[src/rtl/trng_postproc.sv]
// trng_postproc: XOR-compress TRNG bus, repetition-count health test, word assembly into FWFT FIFO.
// Optional von Neumann debiasing when TRNG_VN_DEBIAS_EN is defined.
module trng_postproc #(
  parameter int IN_W       = 16,
  parameter int OUT_W      = 32,
  parameter int FIFO_DEPTH = 4,
  parameter int WARMUP_CYC = 64,
  parameter int RCT_CUTOFF = 31
) (
  input  logic                          clk,
  input  logic                          rstn,
  input  logic                          en,
  input  logic [IN_W-1:0]               rnddata,
  input  logic                          alarm_clr,
  output logic                          rd_valid,
  output logic [OUT_W-1:0]              rd_data,
  input  logic                          rd_ready,
  output logic [$clog2(FIFO_DEPTH):0]   fifo_level,
  output logic                          alarm,
  output logic                          running
);
  localparam int AW = $clog2(FIFO_DEPTH);
  localparam int LW = AW + 1;
  localparam int BW = $clog2(OUT_W + 1);
  localparam int WW = $clog2(WARMUP_CYC + 1);
  localparam int RW = $clog2(RCT_CUTOFF + 1);
  typedef enum logic [1:0] {IDLE, WARMUP, RUN, ALARM} state_t;
  state_t state_q, state_d;
  logic [WW-1:0] wcnt_q, wcnt_d;
  logic [BW-1:0] bitcnt_q, bitcnt_d;
  logic [RW-1:0] rct_q, rct_d;
  logic prev_q;
  logic [OUT_W-1:0] shreg_q, shreg_d, word;
  logic [AW-1:0] wp_q, wp_d, rp_q, rp_d;
  logic [LW-1:0] lvl_q, lvl_d;
  logic [OUT_W-1:0] mem [FIFO_DEPTH];
  logic raw, run_act, trip, acc, bit_in, word_done, push, pop, push_ok, warm_done;
  assign raw = ^rnddata;
  assign run_act = state_q == RUN && en;
  // rct_q==0 marks the first RUN cycle, where the run length starts at 1
  assign rct_d = !run_act ? '0 : (rct_q != '0 && raw == prev_q) ?
                 (rct_q == RW'(RCT_CUTOFF) ? rct_q : rct_q + RW'(1)) : RW'(1);
  assign trip = run_act && rct_d == RW'(RCT_CUTOFF);
`ifdef TRNG_VN_DEBIAS_EN
  logic have_q, held_q;
  assign acc = run_act && have_q && held_q != raw;
  assign bit_in = held_q;
  always_ff @(posedge clk or negedge rstn)
    if (!rstn) begin
      have_q <= 1'b0;
      held_q <= 1'b0;
    end else begin
      have_q <= run_act && !trip && !have_q;
      held_q <= raw;
    end
`else
  assign acc = run_act;
  assign bit_in = raw;
`endif
  assign word = {bit_in, shreg_q[OUT_W-1:1]};
  assign word_done = acc && bitcnt_q == BW'(OUT_W - 1);
  assign push = word_done && !trip;
  assign shreg_d = (!run_act || trip || word_done) ? '0 : acc ? word : shreg_q;
  assign bitcnt_d = (!run_act || trip || word_done) ? '0 : bitcnt_q + BW'(acc);
  assign warm_done = wcnt_q == WW'(WARMUP_CYC - 1);
  assign wcnt_d = (state_q == WARMUP && en && !warm_done) ? wcnt_q + WW'(1) : '0;
  always_comb begin
    state_d = state_q;
    case (state_q)
      IDLE:    state_d = en ? WARMUP : IDLE;
      WARMUP:  state_d = !en ? IDLE : warm_done ? RUN : WARMUP;
      RUN:     state_d = !en ? IDLE : trip ? ALARM : RUN;
      default: state_d = alarm_clr ? IDLE : ALARM;
    endcase
  end
  assign rd_valid = lvl_q != '0;
  assign rd_data = rd_valid ? mem[rp_q] : '0;
  assign pop = rd_valid && rd_ready;
  assign push_ok = push && (lvl_q != LW'(FIFO_DEPTH) || pop);
  // entering ALARM flushes the FIFO; pops in that cycle are moot
  assign wp_d = trip ? '0 : wp_q + AW'(push_ok);
  assign rp_d = trip ? '0 : rp_q + AW'(pop);
  assign lvl_d = trip ? '0 : lvl_q + LW'(push_ok) - LW'(pop);
  always_ff @(posedge clk or negedge rstn)
    if (!rstn) begin
      state_q  <= IDLE;
      wcnt_q   <= '0;
      bitcnt_q <= '0;
      rct_q    <= '0;
      prev_q   <= 1'b0;
      shreg_q  <= '0;
      wp_q     <= '0;
      rp_q     <= '0;
      lvl_q    <= '0;
    end else begin
      state_q  <= state_d;
      wcnt_q   <= wcnt_d;
      bitcnt_q <= bitcnt_d;
      rct_q    <= rct_d;
      prev_q   <= raw;
      shreg_q  <= shreg_d;
      wp_q     <= wp_d;
      rp_q     <= rp_d;
      lvl_q    <= lvl_d;
    end
  always_ff @(posedge clk)
    if (push_ok) mem[wp_q] <= word;
  assign fifo_level = lvl_q;
  assign alarm = state_q == ALARM;
  assign running = state_q == RUN;
endmodule

[config.mk]
export PLATFORM = ihp-sg13g2
export DESIGN_NAME = trng_postproc
export DESIGN_NICKNAME = d
export VERILOG_FILES = /design/src/rtl/trng_postproc.sv
export SDC_FILE = /design/constraint.sdc
export NUM_CORES = 1
export LEC_CHECK = 0
export BUFFER_PORTS_ARGS = -buffer_cell sg13g2_buf_4
export CAP_MARGIN = 10
export CORE_ASPECT_RATIO = 0.5
export CORE_MARGIN = 20
export CORE_UTILIZATION = 59
export CTS_CLUSTER_DIAMETER = 120
export DETAILED_ROUTE_END_ITERATION = 8
export PLACE_DENSITY_LB_ADDON = 0.08
export SETUP_SLACK_MARGIN = 0.05
export SYNTH_ARGS = -nofsm -noshare
export SYNTH_HDL_FRONTEND = slang
export SYNTH_SLANG_ARGS = --single-unit
[constraint.sdc]
create_clock -name clk -period 2.3 [get_ports clk]
set_input_delay 0.23 -clock clk [delete_from_list [all_inputs] [get_ports clk]]
set_output_delay 0.23 -clock clk [all_outputs]
set_load 0.05 [all_outputs]
## Yosys cells after proc, flatten, opt, wreduce, memory -nomap -nowiden

Memories as Yosys holds them, arrays and structs flattened.
Index checks and enable logic that the tools add are counted.

| storage, ports and cells | value |
|---|---|
| register bits after elaboration | 60 |
| RAM bits | 128 |
| input bits | 21 |
| output and inout bits | 38 |
| logic and storage cells | 66 |
| memories | 1 |

| cells by class | value |
|---|---|
| $add $sub $neg | 7 |
| eq/ne operators | 9 |
| multiplexer cells | 20 |
| reduce and logical (&&, ||, !) cells | 20 |

Memory list:

| name | depth | width | read ports | clocked after memory_dff | wr ports | line | text |
|---|---|---|---|---|---|---|---|
| mem | 4 | 32 | 1 | 0 | 1 | 36 | `logic [OUT_W-1:0] mem [FIFO_DEPTH];` |

Operator list:

| cell | number |
|---|---|
| 32-bit two-way mux | 3 |
| 16-bit parity | 1 |
| 5-bit two-way mux | 3 |
| 2-bit two-way mux | 6 |
| 5-bit == test, second input constant | 2 |
| 1-bit logical AND | 9 |
| 7-bit by 1-bit adder with 7-bit output, second input constant | 1 |
| 7-bit by 6-bit == test with 1-bit output, second input constant | 1 |
| 7-bit two-way mux | 1 |
| 6-bit by 1-bit adder with 6-bit output | 1 |
| 6-bit by 5-bit == test with 1-bit output, second input constant | 1 |
| 6-bit two-way mux | 1 |
| 2-bit case mux with 3 select lines | 1 |
| 5-bit by 1-bit adder with 5-bit output, second input constant | 1 |
| 5-bit nonzero test | 1 |
| 2-bit by 1-bit adder with 2-bit output | 2 |
| 2-bit == test, second input constant | 2 |
| 1-bit two-way mux | 4 |
| 3-bit by 1-bit adder with 3-bit output | 1 |
| 1-bit logical NOT | 3 |
| 1-bit logical OR | 3 |
| 3-bit two-way mux | 1 |
| 3-bit != test, second input constant | 1 |
| 3-bit nonzero test | 1 |
| 5 further kinds | 5 |

## Logic depth before layout (Yosys ltp)

Gate-level depths: netlist of the first run.

| depth | value |
|---|---|
| word-level depth | 13 |
| gate-level depth with buffers | 10 |
| gate-level depth less buffers | 7 |

## Worst setup path before layout of the first run

OpenSTA, ideal clock, no wires.

| timing | value |
|---|---|
| kind | input -> register |
| start | in rnddata[1] |
| end | mem mem[0][10] |
| arrival | 1634 ps |
| data required time | 2178 ps |
| setup slack | 544 ps |
| cell stages on the path | 10 |
| buffers on the path | 3 |
| path through | xor2_1 xnor2_1 xnor2_1 xnor2_1 buf_4 mux2_1 buf_4 nor4_2 buf_8 mux2_1 |

| between the ends | value |
|---|---|
| word-level cells in the longest chain between the ends | 12 |

RTL lines:

| what | line | text |
|---|---|---|
| start: declaration | 13 | `input logic [IN_W-1:0] rnddata,` |
| 16-bit parity | 38 | `assign raw = ^rnddata;` |
| named net bit_in | 37 | `logic raw, run_act, trip, acc, bit_in, word_done, push, pop, push_ok, warm_done;` |
| 1-bit == test | 41 | `assign rct_d = !run_act ? '0 : (rct_q != '0 && raw == prev_q) ?` |
| 1-bit logical AND | 41 |  |
| 5-bit two-way mux (2 in a row) | 41 |  |
| 5-bit == test | 43 | `assign trip = run_act && rct_d == RW'(RCT_CUTOFF);` |
| 1-bit logical AND | 43 |  |
| 1-bit logical NOT | 62 | `assign push = word_done && !trip;` |
| 1-bit logical AND | 62 |  |
| 1-bit logical AND | 79 | `assign push_ok = push && (lvl_q != LW'(FIFO_DEPTH) \|\| pop);` |
| 1-bit two-way mux | 107 | `if (push_ok) mem[wp_q] <= word;` |
| 1-bit two-way mux (not written as such) | 107 |  |
| end: declaration | 36 |  |

The timed path passes the listed nets, and every way through them passes these cells.

## Worst setup path after layout of the first run

| timing | value |
|---|---|
| start | reg rp_q[0] |
| end | out rd_data[11] |

| between the ends | value |
|---|---|
| word-level cells in the longest chain between the ends | 2 |

RTL lines:

| what | line | text |
|---|---|---|
| start: declaration | 34 | `logic [AW-1:0] wp_q, wp_d, rp_q, rp_d;` |
| start signal: assignment | 103 | `rp_q <= rp_d;` |
| memory read 4 x 32 bit | - |  |
| 32-bit two-way mux | 77 | `assign rd_data = rd_valid ? mem[rp_q] : '0;` |
| end: declaration | 16 | `output logic [OUT_W-1:0] rd_data,` |

No other way between the ends.

==> results of run 1 <==
[cell families after synthesis]
group                     synth area share (%)
DFF                                       60.1
muxes                                     23.4
and+or+nand+nor                           9.03
buffers and inverters                     3.51
xor gates and xnor gates                  2.86
AOI/OAI and AO/OA                         1.06
other                                   0.0476
[cell type report]
| cell class | instances | area [sq um] |
|---|---|---|
| clock inverters | 5 | 27.2 |
| clock buffers | 49 | 1500 |
| tie cells | 128 | 929 |
| fillers | 955 | 6400 |
| multi-input cells | 356 | 5530 |
| flip-flops and latches | 187 | 9160 |
| inverters | 10 | 54.4 |
| repair buffers | 110 | 1280 |
[Yosys cell counts, drive strengths merged]
cell / count / area [sq um]
nor3: 8 / 79.8
nor2: 21 / 152
xor2: 6 / 87.1
nand2b: 3 / 27.2
xnor2: 24 / 348
nand2: 15 / 112
tiehi: 1 / 7.26
nor4: 4 / 87.1
o21ai: 7 / 63.5
a21oi: 7 / 63.5
nand3: 7 / 63.5
or2: 6 / 54.4
and2: 37 / 336
mux2: 129 / 2340
or4: 1 / 14.5
buf: 37 / 481
nor2b: 39 / 354
a21o: 1 / 12.7
nand4: 1 / 10.9
nand3b: 2 / 25.4
dfrbpq: 187 / 9160
a22oi: 2 / 21.7
and4: 4 / 58.1
inv: 10 / 54.4
mux4: 32 / 1220
[metrics by stage]
step	total power (uW)	area, sq um	setup WS (ns)	hold slack (ns)
6_report	8540	18500	0.353	0.0851
2_1_floorplan	5370	16200	0.544	0.265
3_5_place_dp	5510	17000	0.238	0.279
3_3_place_gp	5510	17000	0.242	0.279
5_1_grt	8740	18500	0.246	0.0712
4_1_cts	8560	18500	0.327	0.0693
[flip-flops by register name (all words and copies together), names as in the netlist]
signal,flops
fifo_level,3
bitcnt_q,6
wcnt_q,7
mem,128
wp_q,2
prev_q,1
rct_q,5
state_q,2
shreg_q,31
rp_q,2
[per-layer routing]
layer	vias to the layer above	track usage, %	share of wire (%)
Metal5	-	0	0
Metal2	2071	17.9	54
Metal3	19	12.4	45
Metal4	0	0	0.35
Metal1	2635	-	-
[worst reg2reg max path, stage delays in order (launching register included)]
cell,delay [ns]
dfrbpq_1,0.23
nand4_1,0.18
or2_1,0.18
nor3_2,0.12
nand2_2,0.16
nor4_2,0.35
buf_1,0.30
mux2_1,0.22
[report_power, final]
group / switching [uW] / internal [uW]
clock network: 999 / 2070
registers: 51.2 / 4440
logic: 316 / 666
total: 1370 / 7170
[worst max-delay path by stage]
stage                      startpoint                   end  cells after the start
global route        rp_q[0]$_DFF_PN0_            rd_data[0]                      4
detailed placement        rnddata[12]   mem[2][8]$_DFFE_PP_                      9
global placement           rnddata[1]   mem[2][8]$_DFFE_PP_                      9
CTS                 rp_q[0]$_DFF_PN0_           rd_data[11]                      4
finish              rp_q[0]$_DFF_PN0_           rd_data[11]                      4
floorplan                  rnddata[1]  mem[0][10]$_DFFE_PP_                     10
==> results.cfg, run 1 <==
[sta]
final.setup_skew_ns = 0.00705
hold_viol_final = 0
finalCriticalPeriod_ns = 1.95
tns_ns = 0
drv_slew = 0
fin_crit_sh_pct = 84.7
tightestPinTransition_ns = 0.467
drv_fanout = 1
max_slew_margin_pct = 81.4
fmax_mhz = 514
rsz0062_at_grt = no
final-setup-viol-count = 0

[setup_path]
critPathKind = register to output port
path_buf_inv = 2
max_stage_delay_ns = 0.45
critPathMaxFanout = 8
r2r_cells = 7
cp.arrival_ns = 1.72
slowest_stage = buf_1
r2r_slack_ns = 0.43
r2r-start = bitcnt_q[0]$_DFF_PN0_
rr_endpoint = mem[2][4]$_DFFE_PP_
start_kind = register
end_kind = output port
crit_chain = buf_1, mux4_1, nor2b_1, buf_4
crit_required_ns = 2.07
crit_family = buffers and inverters

[yosys]
ys_seq_elements = 187
synthCells = 591
yosysSeqAreaShare_pct = 60.1
netlist_area_sq_mm = 0.0152
synth_cell_types = 30
syn_area_per_cell_sq_um = 25.8
synth_warnings = 1

[clock_network]
clk_pin_slew_worst_paths_ns = 0.03
cts_tree = done
cts_buffers = 49
cts.sinks = 187
htreeDepth = 5
cts_resized = 0
cts_setup_buffers = 0
cts_root_buffer = buf_8
postCtsHoldBufs = 0
clk_latency_ns = 0.36
clockBufferDepth = 3

[drt]
dr_wl_metal3_um = 10200
via_count = 4725
first_pass_iters = 4
drtAntennaViolNets = 0
route.metal4.wl_um = 78
wl_per_cell_um = 26.7
wl_metal2_um = 12200
drtIter0Drc = 108
drt-total-wl_um = 22500
drc = 0
avgViaCountPerCell = 5.59

[grt]
grt_start_max_net_pins = 17
track_usage_pct = 7.44
grt_overflow_total = 0
antenna_found_initial = 0
grt_pass1_vias = 5422
grt_pass1_wl_um = 36600

[finish]
syn2layout_area_growth_pct = 21.3
drive_above_1_share_pct = 14.9
final_cells = 845
final_net_count = 863
final_common_cell = dfrbpq_1
antenna_cells = 0
final_util_pct = 74.3
mostFrequentLayoutCells = 187 x dfrbpq_1, 129 x mux2_1, 128 x tiehi

[run]
maxCapViolCount = 0

[placement]
place_hpwl_um = 16400
placed_cells = 791
port_buffers = 58
place.gp.congestion = 0.524

[status]
status = finished with violations
violations = max-fanout violations

[floorplan]
fp.dieW_um = 267
num_tap_cells = 0
io_pins = 59
core_sq_mm = 0.0249
die_h_um = 154
std_cell_rows = 29
initial_utilization_pct = 61.2
die_area_sq_mm = 0.0411

[min_path]
hold_path.class = input pin to async pin

[pwr]
ir_drop_mv = 4.34
powerDensity_mw_per_mm2 = 462
leakage_uw = 0.542
No activity file was read; power rests on OpenSTA's default activity.
==> run 2: changes to the inputs <==
==> constraint.sdc (replaced) <==
create_clock -name clk -period 2 [get_ports clk]
set_input_delay 0.2 -clock clk [delete_from_list [all_inputs] [get_ports clk]]
set_output_delay 0.2 -clock clk [all_outputs]
set_load 0.05 [all_outputs]
==> results.cfg, run 2 (synthesis gave the netlist of run 1 again) <==
[setup_path]
r2r_slack_ns = 0.24
cp.arrival_ns = 1.57
r2r-start = bitcnt_q[0]$_DFF_PN0_
path_buf_inv = 2
slowest_stage = buf_1
rr_endpoint = mem[3][1]$_DFFE_PP_
max_stage_delay_ns = 0.37
crit_chain = buf_1, mux4_1, nor2b_1, buf_4
crit_family = buffers and inverters
r2r_cells = 9
critPathKind = register to output port
crit_required_ns = 1.80
critPathMaxFanout = 7
start_kind = register
end_kind = output port

[clock_network]
clk_pin_slew_worst_paths_ns = 0.03
clk_latency_ns = 0.37
clockBufferDepth = 3
cts_setup_buffers = 0
htreeDepth = 5
cts_resized = 0
cts.sinks = 187
cts_root_buffer = buf_8
cts_buffers = 49
postCtsHoldBufs = 0
cts_tree = done

[drt]
wl_per_cell_um = 26.8
via_count = 4754
first_pass_iters = 4
drtAntennaViolNets = 0
drtIter0Drc = 160
drc = 0
drt-total-wl_um = 23000
avgViaCountPerCell = 5.55

[finish]
drive_above_1_share_pct = 15.7
largest_reg_flops = 128
largestRegisters = mem x128, shreg_q x31, wcnt_q x7
final_net_count = 874
syn2layout_area_growth_pct = 22.2
antenna_cells = 0
final_util_pct = 74.8
regMostFlops = mem
final_cells = 856
mostFrequentLayoutCells = 187 x dfrbpq_1, 129 x mux2_1, 128 x tiehi
final_common_cell = dfrbpq_1

[sta]
tightestPinTransition_ns = 0.383
drv_fanout = 1
worst_slack_ns = 0.228
fmax_mhz = 564
hold_viol_final = 0
max_slew_margin_pct = 84.7
finalCriticalPeriod_ns = 1.77
drv_slew = 0
tns_ns = 0
fin_crit_sh_pct = 88.6
rsz0062_at_grt = no
final-setup-viol-count = 0
final.setup_skew_ns = 0.00639

[floorplan]
die_h_um = 154
std_cell_rows = 29
initial_utilization_pct = 61.2
die_area_sq_mm = 0.0411
core_sq_mm = 0.0249
num_tap_cells = 0
fp.dieW_um = 267
io_pins = 59

[grt]
grt_overflow_total = 0
grt_start_max_net_pins = 17
grt_pass1_vias = 5532
grt_pass1_wl_um = 37100
track_usage_pct = 7.65
antenna_found_initial = 0

[placement]
place.gp.congestion = 0.519
dpl_worst_slack_ns = 0.0888
place_hpwl_um = 16600
port_buffers = 58
placed_cells = 800

[status]
status = finished with violations
violations = max-fanout violations

[pwr]
leakage_uw = 0.531
finalPower_uw = 9840
powerDensity_mw_per_mm2 = 528
ir_drop_mv = 8.43

[run]
maxCapViolCount = 0

[min_path]
hold_path.class = input pin to async pin
-- run 2: power breakdown --
group          internal [uW]  switching [uW]
Clock                   2380            1150
Sequential              5110            39.8
Combinational            772             395
-- run 2: routing by layer --
layer   wire [um]  vias up  global-route usage [%]
Metal1          -     2639                       -
Metal2      12200     2096                    18.1
Metal3      10700       19                    13.1
Metal4         97        0                       0
Metal5          0        -                       0
-- run 2: worst max-delay path by stage --
stage / start / end / slack (ns) / cells past startpoint
finish: rp_q[0]$_DFF_PN0_ / rd_data[2] / 0.23 / 4
global route: state_q[0]$_DFF_PN0_ / mem[3][1]$_DFFE_PP_ / 0.11 / 7
CTS: bitcnt_q[2]$_DFF_PN0_ / mem[3][1]$_DFFE_PP_ / 0.17 / 8
detailed placement: rnddata[15] / mem[3][1]$_DFFE_PP_ / 0.09 / 10
global placement: rnddata[1] / mem[3][30]$_DFFE_PP_ / 0.09 / 10
floorplan: rnddata[1] / mem[0][10]$_DFFE_PP_ / 0.27 / 10
-- run 2: stage by stage --
step / hold WS, ns / instance area [sq um]
floorplan: 0.265 / 16200
detailed placement: 0.280 / 17100
global route: 0.0122 / 18600
finish: 0.0433 / 18600
global placement: 0.278 / 17100
CTS: 0.0239 / 18600
-- run 2: cell type report --
class                           instances  area [sq um]
Inverter                               10          54.4
Clock buffer                           49          1500
Sequential cell                       187          9160
Tie cell                              128           929
Fill cell                             979          6270
Timing Repair Buffer                  121          1420
Multi-Input combinational cell        356          5530
Clock inverter                          5          27.2
==> run 3: changes to the inputs <==
--- a/config.mk
+++ b/config.mk
@@ -9,7 +9,8 @@
 export CAP_MARGIN = 10
 export CORE_ASPECT_RATIO = 0.5
 export CORE_MARGIN = 20
-export CORE_UTILIZATION = 59
+export CORE_UTILIZATION = 61
+export CTS_BUF_LIST = sg13g2_buf_4 sg13g2_buf_8
 export CTS_CLUSTER_DIAMETER = 120
 export DETAILED_ROUTE_END_ITERATION = 8
 export PLACE_DENSITY_LB_ADDON = 0.08
==> results.cfg, run 3 (synthesis gave the netlist of run 1 again) <==
[setup_path]
r2r_slack_ns = 0.27
end_kind = register
start_kind = register
critPathCapture = mem[3][17]$_DFFE_PP_
r2r-start = bitcnt_q[1]$_DFF_PN0_
crit_required_ns = 2.18
cp.arrival_ns = 1.92
critPathMaxFanout = 8
critPathKind = register to register
r2r_cells = 8
worstSetupStartpoint = bitcnt_q[1]$_DFF_PN0_
rr_endpoint = mem[3][17]$_DFFE_PP_

[clock_network]
clockBufferDepth = 3
cts_setup_buffers = 0
clk_latency_ns = 0.30
cts_root_buffer = buf_8
htreeDepth = 5
postCtsHoldBufs = 0
cts_resized = 0
cts.sinks = 187
cts_tree = done
clk_pin_slew_worst_paths_ns = 0.03
cts_buffers = 49

[grt]
grt_pass1_wl_um = 36400
busiest_layer = Metal2
grt_pass1_vias = 5465
grt_start_max_net_pins = 17
track_usage_pct = 7.67
grt_util_metal2_pct = 18.3
metal3_usage_pct = 12.9
grt.metal4_usage_pct = 0.0970
antenna_found_initial = 0
grt_overflow_total = 0

[placement]
port_buffers = 58
place.gp.congestion = 0.521
place_hpwl_um = 16700

[sta]
drv_slew = 0
hold-worst-slack_ns = 0.108
fin_crit_sh_pct = 86.7
tightestPinTransition_ns = 0.330
fmax_mhz = 577
final.setup_skew_ns = 0.00499
rsz0062_at_grt = no
final-setup-viol-count = 0
hold_viol_final = 0
tns_ns = 0
drv_fanout = 1
finalCriticalPeriod_ns = 1.73
max_slew_margin_pct = 86.9

[drt]
drt-total-wl_um = 22900
wl_per_cell_um = 26.8
avgViaCountPerCell = 5.62
drtIter0Drc = 155
via_count = 4807
drtAntennaViolNets = 0
first_pass_iters = 4
drc = 0

[finish]
final_common_cell = dfrbpq_1
mostFrequentLayoutCells = 187 x dfrbpq_1, 129 x mux2_1, 128 x tiehi
fillers = 856
syn2layout_area_growth_pct = 20.0
regMostFlops = mem
largest_reg_flops = 128
antenna_cells = 0
largestRegisters = mem x128, shreg_q x31, wcnt_q x7
final_net_count = 874
drive_above_1_share_pct = 16.2

[floorplan]
core_sq_mm = 0.0236
die_area_sq_mm = 0.0400
io_pins = 59
die_h_um = 152
std_cell_rows = 28
num_tap_cells = 0
initial_utilization_pct = 64.5
fp.dieW_um = 264

[pwr]
powerDensity_mw_per_mm2 = 501
leakage_uw = 0.472
ir_drop_mv = 6.38

[min_path]
hold_path.class = input pin to async pin

[status]
status = finished with violations
violations = max-fanout violations

[run]
maxCapViolCount = 0
run 3: cell count changes in the layout (fill, tap and decap cells not counted):
cell / before / now
buf_1: 42 / 37
buf_16: 16 / 0
buf_2: 15 / 19
buf_4: 59 / 60
buf_8: 38 / 54
run 3: how the worst min path moves through the flow:
stage	start	end	slack [ns]	depth (start not counted)
after floorplan	wcnt_q[0]$_DFF_PN0_	wcnt_q[0]$_DFF_PN0_	0.26	1
after global placement	wcnt_q[6]$_DFF_PN0_	wcnt_q[6]$_DFF_PN0_	0.28	1
after detailed placement	wcnt_q[0]$_DFF_PN0_	wcnt_q[0]$_DFF_PN0_	0.29	1
after CTS	rstn	wcnt_q[5]$_DFF_PN0_	0.1	1
after global routing	rstn	wcnt_q[5]$_DFF_PN0_	0.08	1
final	rstn	wcnt_q[5]$_DFF_PN0_	0.11	1
run 3: cell type report:
cell class,count,area [sq um],area share (%)
clock buffers,49,1160,6.32
clock inverters,5,27.2,0.149
inverters,10,54.4,0.298
multi-input cells,356,5530,30.2
flip-flops and latches,187,9160,50.1
tie cells,128,929,5.08
repair buffers,121,1430,7.82
run 3: critical path: stages (launching register included):
cell	delay (ns)
dfrbpq_1	0.21
nand4_1	0.19
or2_1	0.18
nor3_2	0.12
nand2_2	0.17
nor4_2	0.19
buf_2	0.17
buf_2	0.19
mux2_1	0.20
run 3: report_power, final:
part           switching [uW]  total [uW]  internal, uW
registers                60.7        5170          5110
clock network            1040        2840          1800
logic                     372        1150           779
run 3: per-layer routing:
metal / up-vias / wire, um
Metal1: 2652 / -
Metal3: 28 / 10400
Metal5: - / 0
Metal2: 2127 / 12400
Metal4: 0 / 127
run 3: per-stage QoR:
stage | area [sq um] | setup WS, ns | util (%) | power (uW) | std cells
finish | 18300 | 0.266 | 77.4 | 9160 | 856
global route | 18300 | 0.154 | 77.4 | 9390 | 856
CTS | 18300 | 0.252 | 77.4 | 9190 | 856
detailed placement | 17100 | 0.0837 | 72.4 | 6360 | 802
global placement | 17100 | 0.108 | 72.4 | 6350 | 802
floorplan | 16200 | 0.274 | - | 6170 | 718
